This design was run with modified .lib files in place of the original ASAP7 PDK's. Gate delays, capacitances and power were changed (see the excerpt below), so these are not the results of the original ASAP7. The PDK's .lef, .gds and wire RC files are unchanged.

File: src/rtl/bias_bank_seq.sv
// Run-time loadable per-group bias adder that sits between the adder tree and the activation stage.
// Results are registered one cycle after input accept. in_ready = !out_valid | out_ready, so a stalled result holds stable.
module bias_bank_seq #(
  parameter int N_adder_tree = 16,
  parameter int WIDTH        = 18,
  parameter int NUM_GROUPS   = 4,
  parameter int GW           = (NUM_GROUPS > 1) ? $clog2(NUM_GROUPS) : 1
) (
  input  logic                            clk,
  input  logic                            rst_n,
  input  logic                            load_start,
  input  logic                            wr_valid,
  input  logic [WIDTH-1:0]                wr_data,
  output logic                            wr_ready,
  output logic                            loaded,
  input  logic                            in_valid,
  output logic                            in_ready,
  input  logic [N_adder_tree*WIDTH-1:0]   in_data,
  input  logic                            in_last,
  output logic                            out_valid,
  input  logic                            out_ready,
  output logic [N_adder_tree*WIDTH-1:0]   out_data,
  output logic [GW-1:0]                   out_group
);

  localparam int LW = (N_adder_tree > 1) ? $clog2(N_adder_tree) : 1;
  localparam logic [LW-1:0] LAST_LANE = LW'(N_adder_tree - 1);
  localparam logic [GW-1:0] LAST_GRP  = GW'(NUM_GROUPS - 1);

  typedef enum logic [1:0] {EMPTY, LOAD, RUN} state_t;

  state_t                          state_q;
  logic [LW-1:0]                   lane_q;
  logic [GW-1:0]                   wgrp_q;
  logic [GW-1:0]                   grp_q;
  logic                            loaded_q;
  logic                            out_valid_q;
  logic [N_adder_tree*WIDTH-1:0]   out_data_q;
  logic [N_adder_tree*WIDTH-1:0]   out_data_d;
  logic [GW-1:0]                   out_group_q;
  logic [WIDTH-1:0]                bias_mem [NUM_GROUPS][N_adder_tree];

  logic wr_fire;
  logic in_fire;

  // load_start masks both handshakes so nothing is written or consumed in that cycle.
  assign wr_ready = (state_q == LOAD) && !load_start;
  assign in_ready = (state_q == RUN) && !load_start && (!out_valid_q || out_ready);
  assign wr_fire  = wr_valid && wr_ready;
  assign in_fire  = in_valid && in_ready;

  assign loaded    = loaded_q;
  assign out_valid = out_valid_q;
  assign out_data  = out_data_q;
  assign out_group = out_group_q;

  for (genvar g = 0; g < N_adder_tree; g++) begin : g_lane
    logic [WIDTH-1:0] a;
    logic [WIDTH-1:0] b;
    logic [WIDTH:0]   s;
    assign a = in_data[WIDTH*g +: WIDTH];
    assign b = bias_mem[grp_q][g];
    assign s = {a[WIDTH-1], a} + {b[WIDTH-1], b};
    // Top two sum bits disagree only on overflow; the carry-out bit gives the direction.
    assign out_data_d[WIDTH*g +: WIDTH] =
      (s[WIDTH] != s[WIDTH-1]) ? (s[WIDTH] ? {1'b1, {(WIDTH-1){1'b0}}}
                                           : {1'b0, {(WIDTH-1){1'b1}}})
                               : s[WIDTH-1:0];
  end

  always_ff @(posedge clk) begin
    if (wr_fire) begin
      bias_mem[wgrp_q][lane_q] <= wr_data;
    end
  end

  always_ff @(posedge clk or negedge rst_n) begin
    if (!rst_n) begin
      state_q     <= EMPTY;
      lane_q      <= '0;
      wgrp_q      <= '0;
      grp_q       <= '0;
      loaded_q    <= 1'b0;
      out_valid_q <= 1'b0;
      out_data_q  <= '0;
      out_group_q <= '0;
    end else if (load_start) begin
      state_q     <= LOAD;
      lane_q      <= '0;
      wgrp_q      <= '0;
      grp_q       <= '0;
      loaded_q    <= 1'b0;
      out_valid_q <= 1'b0;
    end else begin
      if (wr_fire) begin
        if (lane_q == LAST_LANE) begin
          lane_q <= '0;
          if (wgrp_q == LAST_GRP) begin
            wgrp_q   <= '0;
            state_q  <= RUN;
            loaded_q <= 1'b1;
          end else begin
            wgrp_q <= wgrp_q + 1'b1;
          end
        end else begin
          lane_q <= lane_q + 1'b1;
        end
      end
      if (in_fire) begin
        out_valid_q <= 1'b1;
        out_data_q  <= out_data_d;
        out_group_q <= grp_q;
        if (in_last) begin
          grp_q <= (grp_q == LAST_GRP) ? '0 : grp_q + 1'b1;
        end
      end else if (out_ready) begin
        out_valid_q <= 1'b0;
      end
    end
  end

endmodule

File: config.mk
export PLATFORM = asap7
export DESIGN_NAME = bias_bank_seq
export DESIGN_NICKNAME = d
export VERILOG_FILES = /design/src/rtl/bias_bank_seq.sv
export SDC_FILE = /design/constraint.sdc
export NUM_CORES = 2
export LEC_CHECK = 0
export ABC_AREA = 1
export BC_NLDM_LIB_FILES = /design/modified/asap7sc7p5t_AO_RVT_FF_nldm_211120.lib /design/modified/asap7sc7p5t_INVBUF_RVT_FF_nldm_220122.lib /design/modified/asap7sc7p5t_OA_RVT_FF_nldm_211120.lib /design/modified/asap7sc7p5t_SIMPLE_RVT_FF_nldm_211120.lib /design/modified/asap7sc7p5t_SEQ_RVT_FF_nldm_220123.lib
export BUFFER_PORTS_ARGS = -buffer_cell BUFx2_ASAP7_75t_R
export CORE_ASPECT_RATIO = 1.75
export CORE_MARGIN = 1
export CORE_UTILIZATION = 30
export CORNER = BC
export CTS_BUF_LIST = BUFx8_ASAP7_75t_R
export DETAILED_ROUTE_END_ITERATION = 8
export PLACE_DENSITY = 0.49
export SLEW_MARGIN = 25
export SYNTH_ARGS = -nofsm -noshare
export SYNTH_HDL_FRONTEND = slang
export SYNTH_SLANG_ARGS = --single-unit
File: constraint.sdc
# times in ps, capacitances in fF
create_clock -name clk -period 770 [get_ports clk]
set_input_delay 38.5 -clock clk [delete_from_list [all_inputs] [get_ports clk]]
set_output_delay 38.5 -clock clk [all_outputs]
set_load 2 [all_outputs]
File: asap7_excerpts/config.mk
# Some lines of asap7/config.mk
# A value set with ?= is a default, which the design's own settings replace.
export DONT_USE_CELLS          = *x1p*_ASAP7* *xp*_ASAP7*
export DONT_USE_CELLS          += SDF* ICG*
export MIN_ROUTING_LAYER       ?= M2
export MIN_CLK_ROUTING_LAYER   ?= M4
export MAX_ROUTING_LAYER       ?= M7
File: asap7_excerpts/tech.lef
# Some lines of asap7/lef/asap7_tech_1x_201209.lef
LAYER M1
  TYPE ROUTING ;
  DIRECTION VERTICAL ;
  PITCH 0.036 ;
  WIDTH 0.018 ;
END M1
LAYER M2
  TYPE ROUTING ;
  DIRECTION HORIZONTAL ;
  WIDTH 0.018 ;
  PITCH 0.045 0.036 ;
END M2
LAYER M3
  TYPE ROUTING ;
  DIRECTION VERTICAL ;
  PITCH 0.036 ;
  WIDTH 0.018 ;
END M3
LAYER M4
  TYPE ROUTING ;
  DIRECTION HORIZONTAL ;
  PITCH 0.048 ;
  WIDTH 0.024 ;
END M4
LAYER M5
  TYPE ROUTING ;
  DIRECTION VERTICAL ;
  PITCH 0.048 ;
  WIDTH 0.024 ;
END M5
LAYER M6
  TYPE ROUTING ;
  DIRECTION HORIZONTAL ;
  PITCH 0.064 ;
  WIDTH 0.032 ;
END M6
LAYER M7
  TYPE ROUTING ;
  DIRECTION VERTICAL ;
  PITCH 0.064 ;
  WIDTH 0.032 ;
  TYPE ROUTING ;
  DIRECTION VERTICAL ;
END M7
# Some lines of asap7/lef/asap7sc7p5t_28_R_1x_220121a.lef
SITE asap7sc7p5t
  CLASS CORE ;
  SIZE 0.054 BY 0.270 ;
END asap7sc7p5t
File: asap7_excerpts/setRC.tcl
# Some lines of asap7/setRC.tcl
# kohm/um and fF/um, for estimates until the routed wires are extracted.
set_layer_rc -layer M2 -resistance 4.62311E-02 -capacitance 1.84542E-01
set_layer_rc -layer M3 -resistance 3.63251E-02 -capacitance 1.53955E-01
set_layer_rc -layer M4 -resistance 2.03083E-02 -capacitance 1.89434E-01
set_layer_rc -layer M5 -resistance 1.93005E-02 -capacitance 1.71593E-01
set_layer_rc -layer M6 -resistance 1.18619E-02 -capacitance 1.76146E-01
set_layer_rc -layer M7 -resistance 1.25311E-02 -capacitance 1.47030E-01
set_wire_rc -signal -resistance 3.23151E-02 -capacitance 1.73323E-01
set_wire_rc -clock -resistance 5.13971E-02 -capacitance 1.44549E-01
File: asap7_excerpts/modified/cells.lib
/* modified .lib: these are not the original PDK's values */
/* An excerpt, not the whole library; the values are the modified ones that the flow read. Cells:
   for some kinds of gate, the type with the most total area after synthesis. Some cells of the
   worst setup path after layout are included. Some of that path's arcs have their delay table, with
   only the index points near the path's slews and loads. Of an arc's conditions, only those that
   set its delay on the path are kept. Further tables are examples, with their first few index
   points only. All files have the units and conditions of the first. Other cells, attributes and
   tables are omitted. */
/* /design/modified/asap7sc7p5t_AO_RVT_FF_nldm_211120.lib (modified) */
library (asap7sc7p5t_AO_RVT_FF_nldm_211120) {
  delay_model : table_lookup;
  capacitive_load_unit (1,ff);
  leakage_power_unit : "1pW";
  time_unit : "1ps";
  voltage_unit : "1V";
  input_threshold_pct_fall : 50;
  input_threshold_pct_rise : 50;
  nom_voltage : 0.77;
  output_threshold_pct_fall : 50;
  output_threshold_pct_rise : 50;
  slew_lower_threshold_pct_fall : 10;
  slew_lower_threshold_pct_rise : 10;
  slew_upper_threshold_pct_fall : 90;
  slew_upper_threshold_pct_rise : 90;
  lu_table_template (delay_template_7x7_x1) {
    variable_1 : input_net_transition;
    variable_2 : total_output_net_capacitance;
  }
  power_lut_template (power_template_7x7_x1) {
    variable_1 : input_transition_time;
    variable_2 : total_output_net_capacitance;
  }
  cell (AO21x1_ASAP7_75t_R) {
    area : 0.08748;
    leakage_power () {
      value : 88.5763;
    }
    pin (Y) {
      direction : output;
      function : "(A1 * A2) + (B)";
      internal_power () {
        related_pin : "B";
        when : "(!A1 * !A2)";
        rise_power (power_template_7x7_x1) {
          index_1 ("5, 10");
          index_2 ("0.72, 1.44");
          values ( \
            "0.1283, 0.134336", \
            "0.122139, 0.127106" \
          );
        }
      }
    }
    pin (A1) {
      direction : input;
      capacitance : 0.688209;
    }
    pin (A2) {
      direction : input;
      capacitance : 0.703932;
    }
    pin (B) {
      direction : input;
      capacitance : 0.704254;
    }
  }
  cell (AOI21x1_ASAP7_75t_R) {
    area : 0.11664;
    pin (Y) {
      direction : output;
      function : "(!A1 * !B) + (!A2 * !B)";
      timing () {
        related_pin : "A2";
        timing_sense : negative_unate;
        timing_type : combinational;
        cell_fall (delay_template_7x7_x1) {
          index_1 ("10, 20, 40");
          index_2 ("0.36, 0.72");
          values ( \
            "5.23776, 5.95905", \
            "6.25967, 7.10102", \
            "7.57413, 8.62374" \
          );
        }
      }
    }
    pin (A1) {
      direction : input;
      capacitance : 1.37617;
    }
    pin (A2) {
      direction : input;
      capacitance : 1.20964;
    }
    pin (B) {
      direction : input;
      capacitance : 1.3782;
    }
  }
}
/* /design/modified/asap7sc7p5t_INVBUF_RVT_FF_nldm_220122.lib (modified) */
library (asap7sc7p5t_INVBUF_RVT_FF_nldm_211120) {
  lu_table_template (delay_template_7x7_x1) {
    variable_1 : input_net_transition;
    variable_2 : total_output_net_capacitance;
  }
  cell (BUFx2_ASAP7_75t_R) {
    area : 0.0729;
    leakage_power () {
      value : 86.9786;
    }
    pin (Y) {
      direction : output;
      function : "A";
    }
    pin (A) {
      direction : input;
      capacitance : 0.473174;
    }
  }
  cell (BUFx6f_ASAP7_75t_R) {
    area : 0.1458;
    pin (Y) {
      direction : output;
      function : "A";
      timing () {
        related_pin : "A";
        timing_sense : positive_unate;
        timing_type : combinational;
        cell_fall (delay_template_7x7_x1) {
          index_1 ("40, 80");
          index_2 ("11.52, 23.04, 46.08, 92.16");
          values ( \
            "23.6462, 28.2534, 36.9031, 53.8553", \
            "29.7445, 34.5129, 43.1944, 60.191" \
          );
        }
      }
    }
    pin (A) {
      direction : input;
      capacitance : 1.09319;
    }
  }
  cell (CKINVDCx20_ASAP7_75t_R) {
    area : 0.55404;
    pin (Y) {
      direction : output;
      function : "!A";
      timing () {
        related_pin : "A";
        timing_sense : negative_unate;
        timing_type : combinational;
        cell_rise (delay_template_7x7_x1) {
          index_1 ("40, 80");
          index_2 ("92.16, 184.32, 368.64");
          values ( \
            "34.5685, 52.1667, 86.891", \
            "44.853, 65.6446, 100.843" \
          );
        }
      }
    }
    pin (A) {
      direction : input;
      capacitance : 11.2418;
    }
  }
  cell (INVx1_ASAP7_75t_R) {
    area : 0.04374;
    leakage_power () {
      value : 45.9888;
    }
    pin (Y) {
      direction : output;
      function : "!A";
    }
    pin (A) {
      direction : input;
      capacitance : 0.581159;
    }
  }
}
/* /design/modified/asap7sc7p5t_OA_RVT_FF_nldm_211120.lib (modified) */
library (asap7sc7p5t_OA_RVT_FF_nldm_211120) {
  lu_table_template (delay_template_7x7_x1) {
    variable_1 : input_net_transition;
    variable_2 : total_output_net_capacitance;
  }
  cell (OA21x2_ASAP7_75t_R) {
    area : 0.10206;
    leakage_power () {
      value : 116.025;
    }
    pin (Y) {
      direction : output;
      function : "(A1 * B) + (A2 * B)";
      timing () {
        related_pin : "A1";
        timing_sense : positive_unate;
        timing_type : combinational;
        cell_rise (delay_template_7x7_x1) {
          index_1 ("20, 40");
          index_2 ("2.88, 5.76");
          values ( \
            "27.8092, 33.1733", \
            "32.9834, 38.4115" \
          );
        }
      }
    }
    pin (A1) {
      direction : input;
      capacitance : 0.69256;
    }
    pin (A2) {
      direction : input;
      capacitance : 0.726309;
    }
    pin (B) {
      direction : input;
      capacitance : 0.71268;
    }
  }
}
/* /design/modified/asap7sc7p5t_SIMPLE_RVT_FF_nldm_211120.lib (modified) */
library (asap7sc7p5t_SIMPLE_RVT_FF_nldm_250407) {
  lu_table_template (delay_template_7x7) {
    variable_1 : input_net_transition;
    variable_2 : total_output_net_capacitance;
  }
  power_lut_template (power_template_7x7) {
    variable_1 : input_transition_time;
    variable_2 : total_output_net_capacitance;
  }
  cell (AND2x2_ASAP7_75t_R) {
    area : 0.08748;
    cell_leakage_power : 166.329;
    leakage_power () {
      value : 166.329;
    }
    pin (Y) {
      direction : output;
      function : "(A * B)";
      timing () {
        related_pin : "A";
        timing_sense : positive_unate;
        timing_type : combinational;
        cell_fall (delay_template_7x7) {
          index_1 ("10, 20, 40");
          index_2 ("1.44, 2.88, 5.76, 11.52");
          values ( \
            "14.511, 16.4966, 19.8756, 26.0247", \
            "17.4378, 19.4243, 22.807, 28.9682", \
            "22.0718, 24.146, 27.6023, 33.8048" \
          );
        }
      }
    }
    pin (A) {
      direction : input;
      capacitance : 0.537251;
    }
    pin (B) {
      direction : input;
      capacitance : 0.54816;
    }
  }
  cell (FAx1_ASAP7_75t_R) {
    area : 0.20412;
    cell_leakage_power : 170.153;
    leakage_power () {
      value : 170.153;
    }
    pin (CON) {
      direction : output;
      function : "(!A * !B) + (!A * !CI) + (!B * !CI)";
    }
    pin (SN) {
      direction : output;
      function : "(A * B * !CI) + (A * !B * CI) + (!A * B * CI) + (!A * !B * !CI)";
      timing () {
        related_pin : "B";
        timing_sense : positive_unate;
        timing_type : combinational;
        when : "(A * !CI)";
        cell_rise (delay_template_7x7) {
          index_1 ("5, 10, 20");
          index_2 ("5.76, 11.52, 23.04");
          values ( \
            "99.9953, 180.4, 340.947", \
            "101.773, 182.219, 342.901", \
            "105.349, 185.792, 346.475" \
          );
        }
      }
    }
    pin (A) {
      direction : input;
      capacitance : 2.28847;
    }
    pin (B) {
      direction : input;
      capacitance : 2.51102;
    }
    pin (CI) {
      direction : input;
      capacitance : 1.84944;
    }
  }
  cell (NAND2x1_ASAP7_75t_R) {
    area : 0.08748;
    cell_leakage_power : 106.613;
    leakage_power () {
      value : 106.613;
    }
    pin (Y) {
      direction : output;
      function : "(!A) + (!B)";
      timing () {
        related_pin : "B";
        timing_sense : negative_unate;
        timing_type : combinational;
        cell_fall (delay_template_7x7) {
          index_1 ("10, 20, 40, 80, 160");
          index_2 ("0.72, 1.44, 2.88, 5.76");
          values ( \
            "6.27675, 8.12732, 11.1771, 17.084", \
            "7.60173, 10.0583, 13.962, 20.1751", \
            "9.10399, 12.4007, 17.5644, 25.6223", \
            "10.5973, 14.8563, 21.7822, 32.5608", \
            "11.3967, 17.132, 26.2732, 40.6966" \
          );
        }
      }
    }
    pin (A) {
      direction : input;
      capacitance : 0.960292;
    }
    pin (B) {
      direction : input;
      capacitance : 0.961689;
    }
  }
  cell (NOR2x1_ASAP7_75t_R) {
    area : 0.08748;
    cell_leakage_power : 90.8283;
    leakage_power () {
      value : 90.8283;
    }
    pin (Y) {
      direction : output;
      function : "(!A * !B)";
      timing () {
        related_pin : "B";
        timing_sense : negative_unate;
        timing_type : combinational;
        cell_fall (delay_template_7x7) {
          index_1 ("80, 160");
          index_2 ("5.76, 11.52, 23.04");
          values ( \
            "43.8742, 64.2603, 96.8786", \
            "57.1473, 84.1606, 125.248" \
          );
        }
      }
      internal_power () {
        related_pin : "B";
        rise_power (power_template_7x7) {
          index_1 ("5, 10, 20");
          index_2 ("0.72, 1.44");
          values ( \
            "0.582777, 0.596245", \
            "0.567803, 0.578972", \
            "0.565157, 0.570824" \
          );
        }
      }
    }
    pin (A) {
      direction : input;
      capacitance : 1.23107;
    }
    pin (B) {
      direction : input;
      capacitance : 1.24773;
    }
  }
  cell (OR2x2_ASAP7_75t_R) {
    area : 0.08748;
    cell_leakage_power : 140.975;
    leakage_power () {
      value : 140.975;
    }
    pin (Y) {
      direction : output;
      function : "(A) + (B)";
      timing () {
        related_pin : "A";
        timing_sense : positive_unate;
        timing_type : combinational;
        cell_rise (delay_template_7x7) {
          index_1 ("5, 10");
          index_2 ("1.44, 2.88");
          values ( \
            "17.569, 20.466", \
            "19.4886, 22.3781" \
          );
        }
      }
    }
    pin (A) {
      direction : input;
      capacitance : 0.648754;
    }
    pin (B) {
      direction : input;
      capacitance : 0.646407;
    }
  }
  cell (TIEHIx1_ASAP7_75t_R) {
    area : 0.04374;
    cell_leakage_power : 1.02052;
    leakage_power () {
      value : 1.02052;
    }
    pin (H) {
      direction : output;
      function : "1";
    }
  }
  cell (XOR2x2_ASAP7_75t_R) {
    area : 0.16038;
    cell_leakage_power : 195.573;
    leakage_power () {
      value : 195.573;
    }
    pin (Y) {
      direction : output;
      function : "(A * !B) + (!A * B)";
      timing () {
        related_pin : "A";
        timing_sense : non_unate;
        timing_type : combinational;
        cell_rise (delay_template_7x7) {
          index_1 ("5, 10");
          index_2 ("1.44, 2.88, 5.76");
          values ( \
            "22.7668, 25.3148, 29.6522", \
            "24.2129, 26.765, 31.1016" \
          );
        }
      }
    }
    pin (A) {
      direction : input;
      capacitance : 1.06553;
    }
    pin (B) {
      direction : input;
      capacitance : 1.15746;
    }
  }
}
/* /design/modified/asap7sc7p5t_SEQ_RVT_FF_nldm_220123.lib (modified) */
library (asap7sc7p5t_SEQ_RVT_FF_nldm_220123) {
  lu_table_template (delay_template_7x7) {
    variable_1 : input_net_transition;
    variable_2 : total_output_net_capacitance;
  }
  power_lut_template (passive_power_template_7x1) {
    variable_1 : input_transition_time;
  }
  cell (DFFASRHQNx1_ASAP7_75t_R) {
    area : 0.37908;
    pin (QN) {
      direction : output;
      function : "IQN";
      timing () {
        related_pin : "CLK";
        timing_sense : non_unate;
        timing_type : rising_edge;
        cell_fall (delay_template_7x7) {
          index_1 ("10, 20, 40");
          index_2 ("2.88, 5.76, 11.52");
          values ( \
            "34.2891, 41.1267, 52.1567", \
            "36.2804, 43.1183, 54.1464", \
            "39.2181, 46.0615, 57.0964" \
          );
        }
      }
    }
    pin (CLK) {
      direction : input;
      capacitance : 0.603782;
    }
    pin (D) {
      direction : input;
      capacitance : 0.748115;
    }
    pin (RESETN) {
      direction : input;
      capacitance : 0.963491;
    }
    pin (SETN) {
      direction : input;
      capacitance : 1.39735;
    }
    ff (IQN,IQNN) {
      clear : "!SETN";
      clocked_on : "CLK";
      next_state : "!D";
      preset : "!RESETN";
    }
  }
  cell (DFFHQNx1_ASAP7_75t_R) {
    area : 0.2916;
    leakage_power () {
      value : 272.763;
    }
    pin (QN) {
      direction : output;
      function : "IQN";
    }
    pin (CLK) {
      direction : input;
      capacitance : 0.626412;
      internal_power () {
        when : "(!D * !QN)";
        fall_power (passive_power_template_7x1) {
          index_1 ("5, 10, 20");
          values ( \
            "1.00731, 0.999183, 0.991947" \
          );
        }
      }
    }
    pin (D) {
      direction : input;
      capacitance : 0.74562;
    }
    ff (IQN,IQNN) {
      clocked_on : "CLK";
      next_state : "!D";
    }
  }
}
(results with the modified .lib)
* Use of the excerpt's cells after synthesis *
cells by type
  library cell                   number  total area (um^2)
  DFFHQNx1                       1152    335.923
  AO21x1                         1812    158.514
  NOR2x1                         1562    136.644
  DFFASRHQNx1                    301     114.103
  AOI21x1                        748     87.247
  NAND2x1                        823     71.996
  AND2x2                         505     44.177
  INVx1                          981     42.909
  BUFx2                          444     32.368
  OA21x2                         256     26.127
  XOR2x2                         88      14.113
  OR2x2                          124     10.848
  BUFx6f                         47      6.853
  FAx1                           32      6.532
  TIEHIx1                        1       0.044
  types not in the excerpt (34)  1149    143.321
  all cells                      10025   1231.718

* Cell delays on the worst setup path of the routed design *
Extracted parasitics: loads include the wires, and delays are computed at the effective capacitance, not at the whole load.

start of the path
  kind = flip-flop to flip-flop
  clock arrival at the launching flip-flop = 87.1 ps

arcs
  library cell  timing arc  transitions   wire delay to the input (ps)  slew at the input (ps)  load (fF)  cell delay (ps)
  DFFASRHQNx1   CLK to QN   rise to fall  0.0                           10.5                    9.18       46.2
  BUFx6f        A to Y      fall to fall  0.6                           44.3                    39.98      28.2
  CKINVDCx20    A to Y      fall to rise  7.9                           47.3                    118.17     28.4
  BUFx3         A to Y      rise to rise  26.3                          106.9                   21.40      37.3
  NAND2x1       B to Y      rise to fall  8.4                           54.0                    1.31       12.6
  NAND3x1       A to Y      fall to rise  0.1                           17.5                    1.18       12.3
  NAND2x1       B to Y      rise to fall  0.1                           32.9                    2.43       14.6
  INVx1         A to Y      fall to rise  0.3                           20.0                    2.95       18.0
  NAND2x1       B to Y      rise to fall  0.1                           24.2                    1.09       9.2
  NAND2x1       B to Y      fall to rise  0.1                           11.8                    1.61       11.0
  AOI21x1       A2 to Y     rise to fall  0.3                           15.4                    0.61       6.3
  BUFx2         A to Y      fall to fall  0.1                           7.5                     3.55       15.9
  AOI21x1       A2 to Y     fall to rise  0.3                           11.7                    1.62       9.8
  INVx1         A to Y      rise to fall  0.2                           13.1                    2.46       12.4
  AO21x1        A1 to Y     fall to fall  0.2                           17.1                    1.72       17.7
  AND2x2        A to Y      fall to fall  0.1                           10.5                    4.20       17.9
  AOI21x1       A2 to Y     fall to rise  0.5                           13.1                    3.40       13.9
  OA21x2        A1 to Y     rise to rise  0.3                           22.0                    3.15       28.6
  FAx1          B to SN     rise to rise  0.5                           17.4                    6.33       111.2
  NOR2x1        B to Y      rise to fall  0.6                           154.6                   17.28      100.3
  AOI21x1       B to Y      fall to rise  6.0                           147.0                   1.62       26.0
  OAI21x1       B to Y      rise to fall  0.1                           31.7                    0.75       13.8
  BUFx2         A to Y      fall to fall  0.1                           16.3                    1.40       15.7
  AOI22x1       A1 to Y     fall to rise  0.1                           6.6                     0.61       7.8
  BUFx2         A to Y      rise to rise  0.0                           24.0                    0.88       15.8

end of the path
  arrival = 771.5 ps
  data required time = 849.4 ps
  path slack = 77.9 ps

(results with the modified .lib)
==> impl_metrics.env <==
export IMPL_maxCapViolations=0
export IMPL_yosys_area_share_adder_pct=0.541
export IMPL_area_growth_synth_to_final_pct=14.7
export IMPL_core_area_mm2=0.00409
export IMPL_instances_no_fill=12700
export IMPL_postSynthCellCount=10000
export IMPL_synth_compound_area_share_pct=27.2
export IMPL_vias=89900
export IMPL_n_fill_cell=19500
export IMPL_hold_violations=0
export IMPL_drtPass1Iterations=4
export IMPL_hold_path_end="bias_mem[1][247]$_DFFE_PP_"
export IMPL_status="finished clean"
export IMPL_reg2reg_setup_slack_ps=78
export IMPL_fin_area_mm2=0.00141
export IMPL_post_cts_resized=0
export IMPL_num_antenna_cells=0
export IMPL_root_buffer="BUFx8"
export IMPL_synth_comb_area_leader="compound AO/OA/AOI/OAI gates"
export IMPL_path_clk_slew_ps=11
export IMPL_pre_cts_ws_ps=121
export IMPL_postRouteAntennaNets=0
export IMPL_synth_seq_cells=1453
export IMPL_layout_commonest_cell="AO21x1"
export IMPL_yosysSeqAreaShare_pct=36.5
export IMPL_ys_types=49
export IMPL_synth_simple_area_share_pct=25.8
export IMPL_htree_levels=4
export IMPL_grt_pass1_wl_um=50100
export IMPL_clk_latency_ps=88
export IMPL_num_io_pins=607
export IMPL_setup_viol_count_final=0
export IMPL_synth_xor_area_share_pct=1.32
export IMPL_remaining_drc_errors=0
export IMPL_avgSynthCellArea_um2=0.123
export IMPL_hp_start="wr_data[13]"
export IMPL_die_y_um=86.8
export IMPL_drt_iter0_drc=1298
export IMPL_nNetsFinal=12100
export IMPL_drt_wl_total_um=34400
export IMPL_final_max_slew_violation_count=0
export IMPL_routabilityCongestion=0.572
export IMPL_numCtsBuffers=219
export IMPL_whs_path_depth=3
export IMPL_ys_warn_count=1
export IMPL_die_area_mm2=0.00438
export IMPL_final_util_pct=34.5
export IMPL_hpwlAfterDp_um=23600
export IMPL_drive_above_1_share_pct=27.8
export IMPL_async_reset_ff_share_pct=20.7
export IMPL_placed_cell_area_mm2=0.00128
export IMPL_yosys_most_used_dff="DFFHQNx1"
export IMPL_period_needed_ps=692
export IMPL_netlist_area_mm2=0.00123
export IMPL_tightest_slew_ps=241
export IMPL_reg2reg_to="out_data[134]$_DFFE_PN0P_"
export IMPL_cp_max_fo=94
export IMPL_final_cell_mix="AO21x1, BUFx2, NOR2x1, DFFHQNx1, INVx1"
export IMPL_track_usage_pct=9.19
export IMPL_p_leak_nw=1340
export IMPL_hp_class="in -> reg"
export IMPL_dp_cells=11200
export IMPL_row_count=313
export IMPL_worstSetupStartpointType="flop"
export IMPL_r2r_cells=24
export IMPL_critPathCaptureType="flop"
export IMPL_timing_rr_start="grp_q[0]$_DFFE_PN0P_"
export IMPL_powerDensity_mw_per_mm2=5410
export IMPL_cp_required_ps=849
export IMPL_wl_per_cell_um=2.72
export IMPL_via_per_inst=7.10
export IMPL_crit_type="reg -> reg"
export IMPL_rsz0062_at_grt="false"
export IMPL_grt_pass1_vias=82700
export IMPL_fin_setup_tns_ps=0
export IMPL_io_buffers=606
export IMPL_setup_ws_ps=77.9
export IMPL_fp_dieW_um=50.4
export IMPL_slew_headroom_pct=24.7
export IMPL_cts_path_max_buffers=4
export IMPL_cts_tree="built"
export IMPL_grt_overflow_total=0
export IMPL_cts_sinks=1453
export IMPL_fin_crit_sh_pct=89.9
export IMPL_fmax_mhz=1440
export IMPL_arrival_ps=771
export IMPL_initial_core_util_pct=30.1
export IMPL_vdd_ir_drop_worst_v=0.00233
export IMPL_grt_max_degree=118
export IMPL_clock_skew_ps=7.08
## area by class of cell
class	count	area, µm²	share of cell area [%]
tie cells	301	13.2	0.932
well taps	783	22.8	1.62
clock inverters	129	8.18	0.579
inverters	1030	46.4	3.29
flip-flops and latches	1453	450	31.9
multi-input cells	6868	676	47.9
repair buffers	1867	155	11.0
clock buffers	231	40.4	2.86
## Yosys cell counts (10+ instances only)
| cell type | number | area (µm²) |
|---|---|---|
| NOR2x2 | 24 | 3.50 |
| INVx2 | 47 | 2.74 |
| NOR2x1 | 1562 | 137 |
| XOR2x2 | 88 | 14.1 |
| NAND2x1 | 823 | 72.0 |
| BUFx3 | 135 | 11.8 |
| DFFASRHQNx1 | 301 | 114 |
| NAND3x1 | 170 | 27.3 |
| OR2x2 | 124 | 10.8 |
| DFFHQNx1 | 1152 | 336 |
| OA21x2 | 256 | 26.1 |
| FAx1 | 32 | 6.53 |
| AO211x2 | 18 | 4.20 |
| AND3x1 | 196 | 17.1 |
| OAI21x1 | 192 | 22.4 |
| INVx1 | 981 | 42.9 |
| BUFx2 | 444 | 32.4 |
| BUFx6f | 47 | 6.85 |
| AO22x1 | 24 | 3.15 |
| AOI22x1 | 155 | 22.6 |
| AOI21x1 | 748 | 87.2 |
| AO21x2 | 10 | 1.02 |
| AO221x1 | 10 | 1.46 |
| AND2x2 | 505 | 44.2 |
| AND3x4 | 15 | 3.06 |
| BUFx4f | 24 | 2.80 |
| BUFx12f | 21 | 5.51 |
| AO32x1 | 20 | 2.33 |
| OA22x2 | 34 | 4.96 |
| AO21x1 | 1812 | 159 |
## metrics by stage
step                      power (mW)  hold WS [ps]
final                           7.64          22.7
after global placement          5.16          29.0
after floorplan                 4.97          26.5
after CTS                       7.70        0.0319
after global routing            7.86          9.87
after detailed placement        5.16          28.9
## worst max-delay path by stage
| stage | from | endpoint | slack [ps] | depth (start not counted) |
|---|---|---|---|---|
| 6_report | grp_q[0]$_DFFE_PN0P_ | out_data[134]$_DFFE_PN0P_ | 78 | 24 |
| 5_1_grt | grp_q[0]$_DFFE_PN0P_ | out_data[134]$_DFFE_PN0P_ | 44 | 24 |
| 4_1_cts | grp_q[0]$_DFFE_PN0P_ | out_data[134]$_DFFE_PN0P_ | 91 | 24 |
| 3_5_place_dp | grp_q[0]$_DFFE_PN0P_ | out_data[136]$_DFFE_PN0P_ | 121 | 21 |
| 3_3_place_gp | grp_q[0]$_DFFE_PN0P_ | out_data[136]$_DFFE_PN0P_ | 113 | 21 |
| 2_1_floorplan | grp_q[0]$_DFFE_PN0P_ | out_data[270]$_DFFE_PN0P_ | 265 | 20 |
## worst max-delay path: stages, from the launching register on
cell	delay, ps
DFFASRHQNx1	46
BUFx6f	28
CKINVDCx20	28
BUFx3	37
NAND2x1	13
NAND3x1	12
NAND2x1	15
INVx1	18
NAND2x1	9
NAND2x1	11
AOI21x1	6
BUFx2	16
AOI21x1	10
INVx1	12
AO21x1	18
AND2x2	18
AOI21x1	14
OA21x2	29
FAx1	111
NOR2x1	100
AOI21x1	26
OAI21x1	14
BUFx2	16
AOI22x1	8
BUFx2	16
## timing repair
| item | CTS | global route |
|---|---|---|
| hold endpoints to repair | 657 | 0 |
| setup buffers | 0 | 0 |
| hold buffers | 1041 | 0 |
## flip-flops by register name, summed over array words and instances, names as in the netlist
| name | count |
|---|---|
| bias_mem | 1152 |
| state_q | 2 |
| grp_q | 2 |
| lane_q | 4 |
| out_valid | 1 |
| wgrp_q | 2 |
| out_data | 288 |
| out_group | 2 |
## cells by family (layout without fill, tap and decap cells)
kind of cell,Yosys count,count (layout)
simple gates,3446,3446
compound gates,3288,3288
buf+inv,1703,3257
flops,1453,1453
xor+xnor,101,101
fa+ha+maj,33,33
other cells,1,301
## where the power goes
part	total, mW	switching, mW	internal, mW
sequential	3.77	0.0271	3.74
combinational	1.45	0.812	0.635
clock	2.42	1.23	1.19
total	7.64	2.07	5.56
## metal layers
metal	vias up	wire length, µm	global-route usage (%)
M1	35600	-	-
M2	50000	13700	21.1
M3	3778	17600	20.1
M4	599	2270	1.56
M5	0	831	1.59
M6	0	0	0
M7	-	0	0
(Power assumes the default switching activity.)
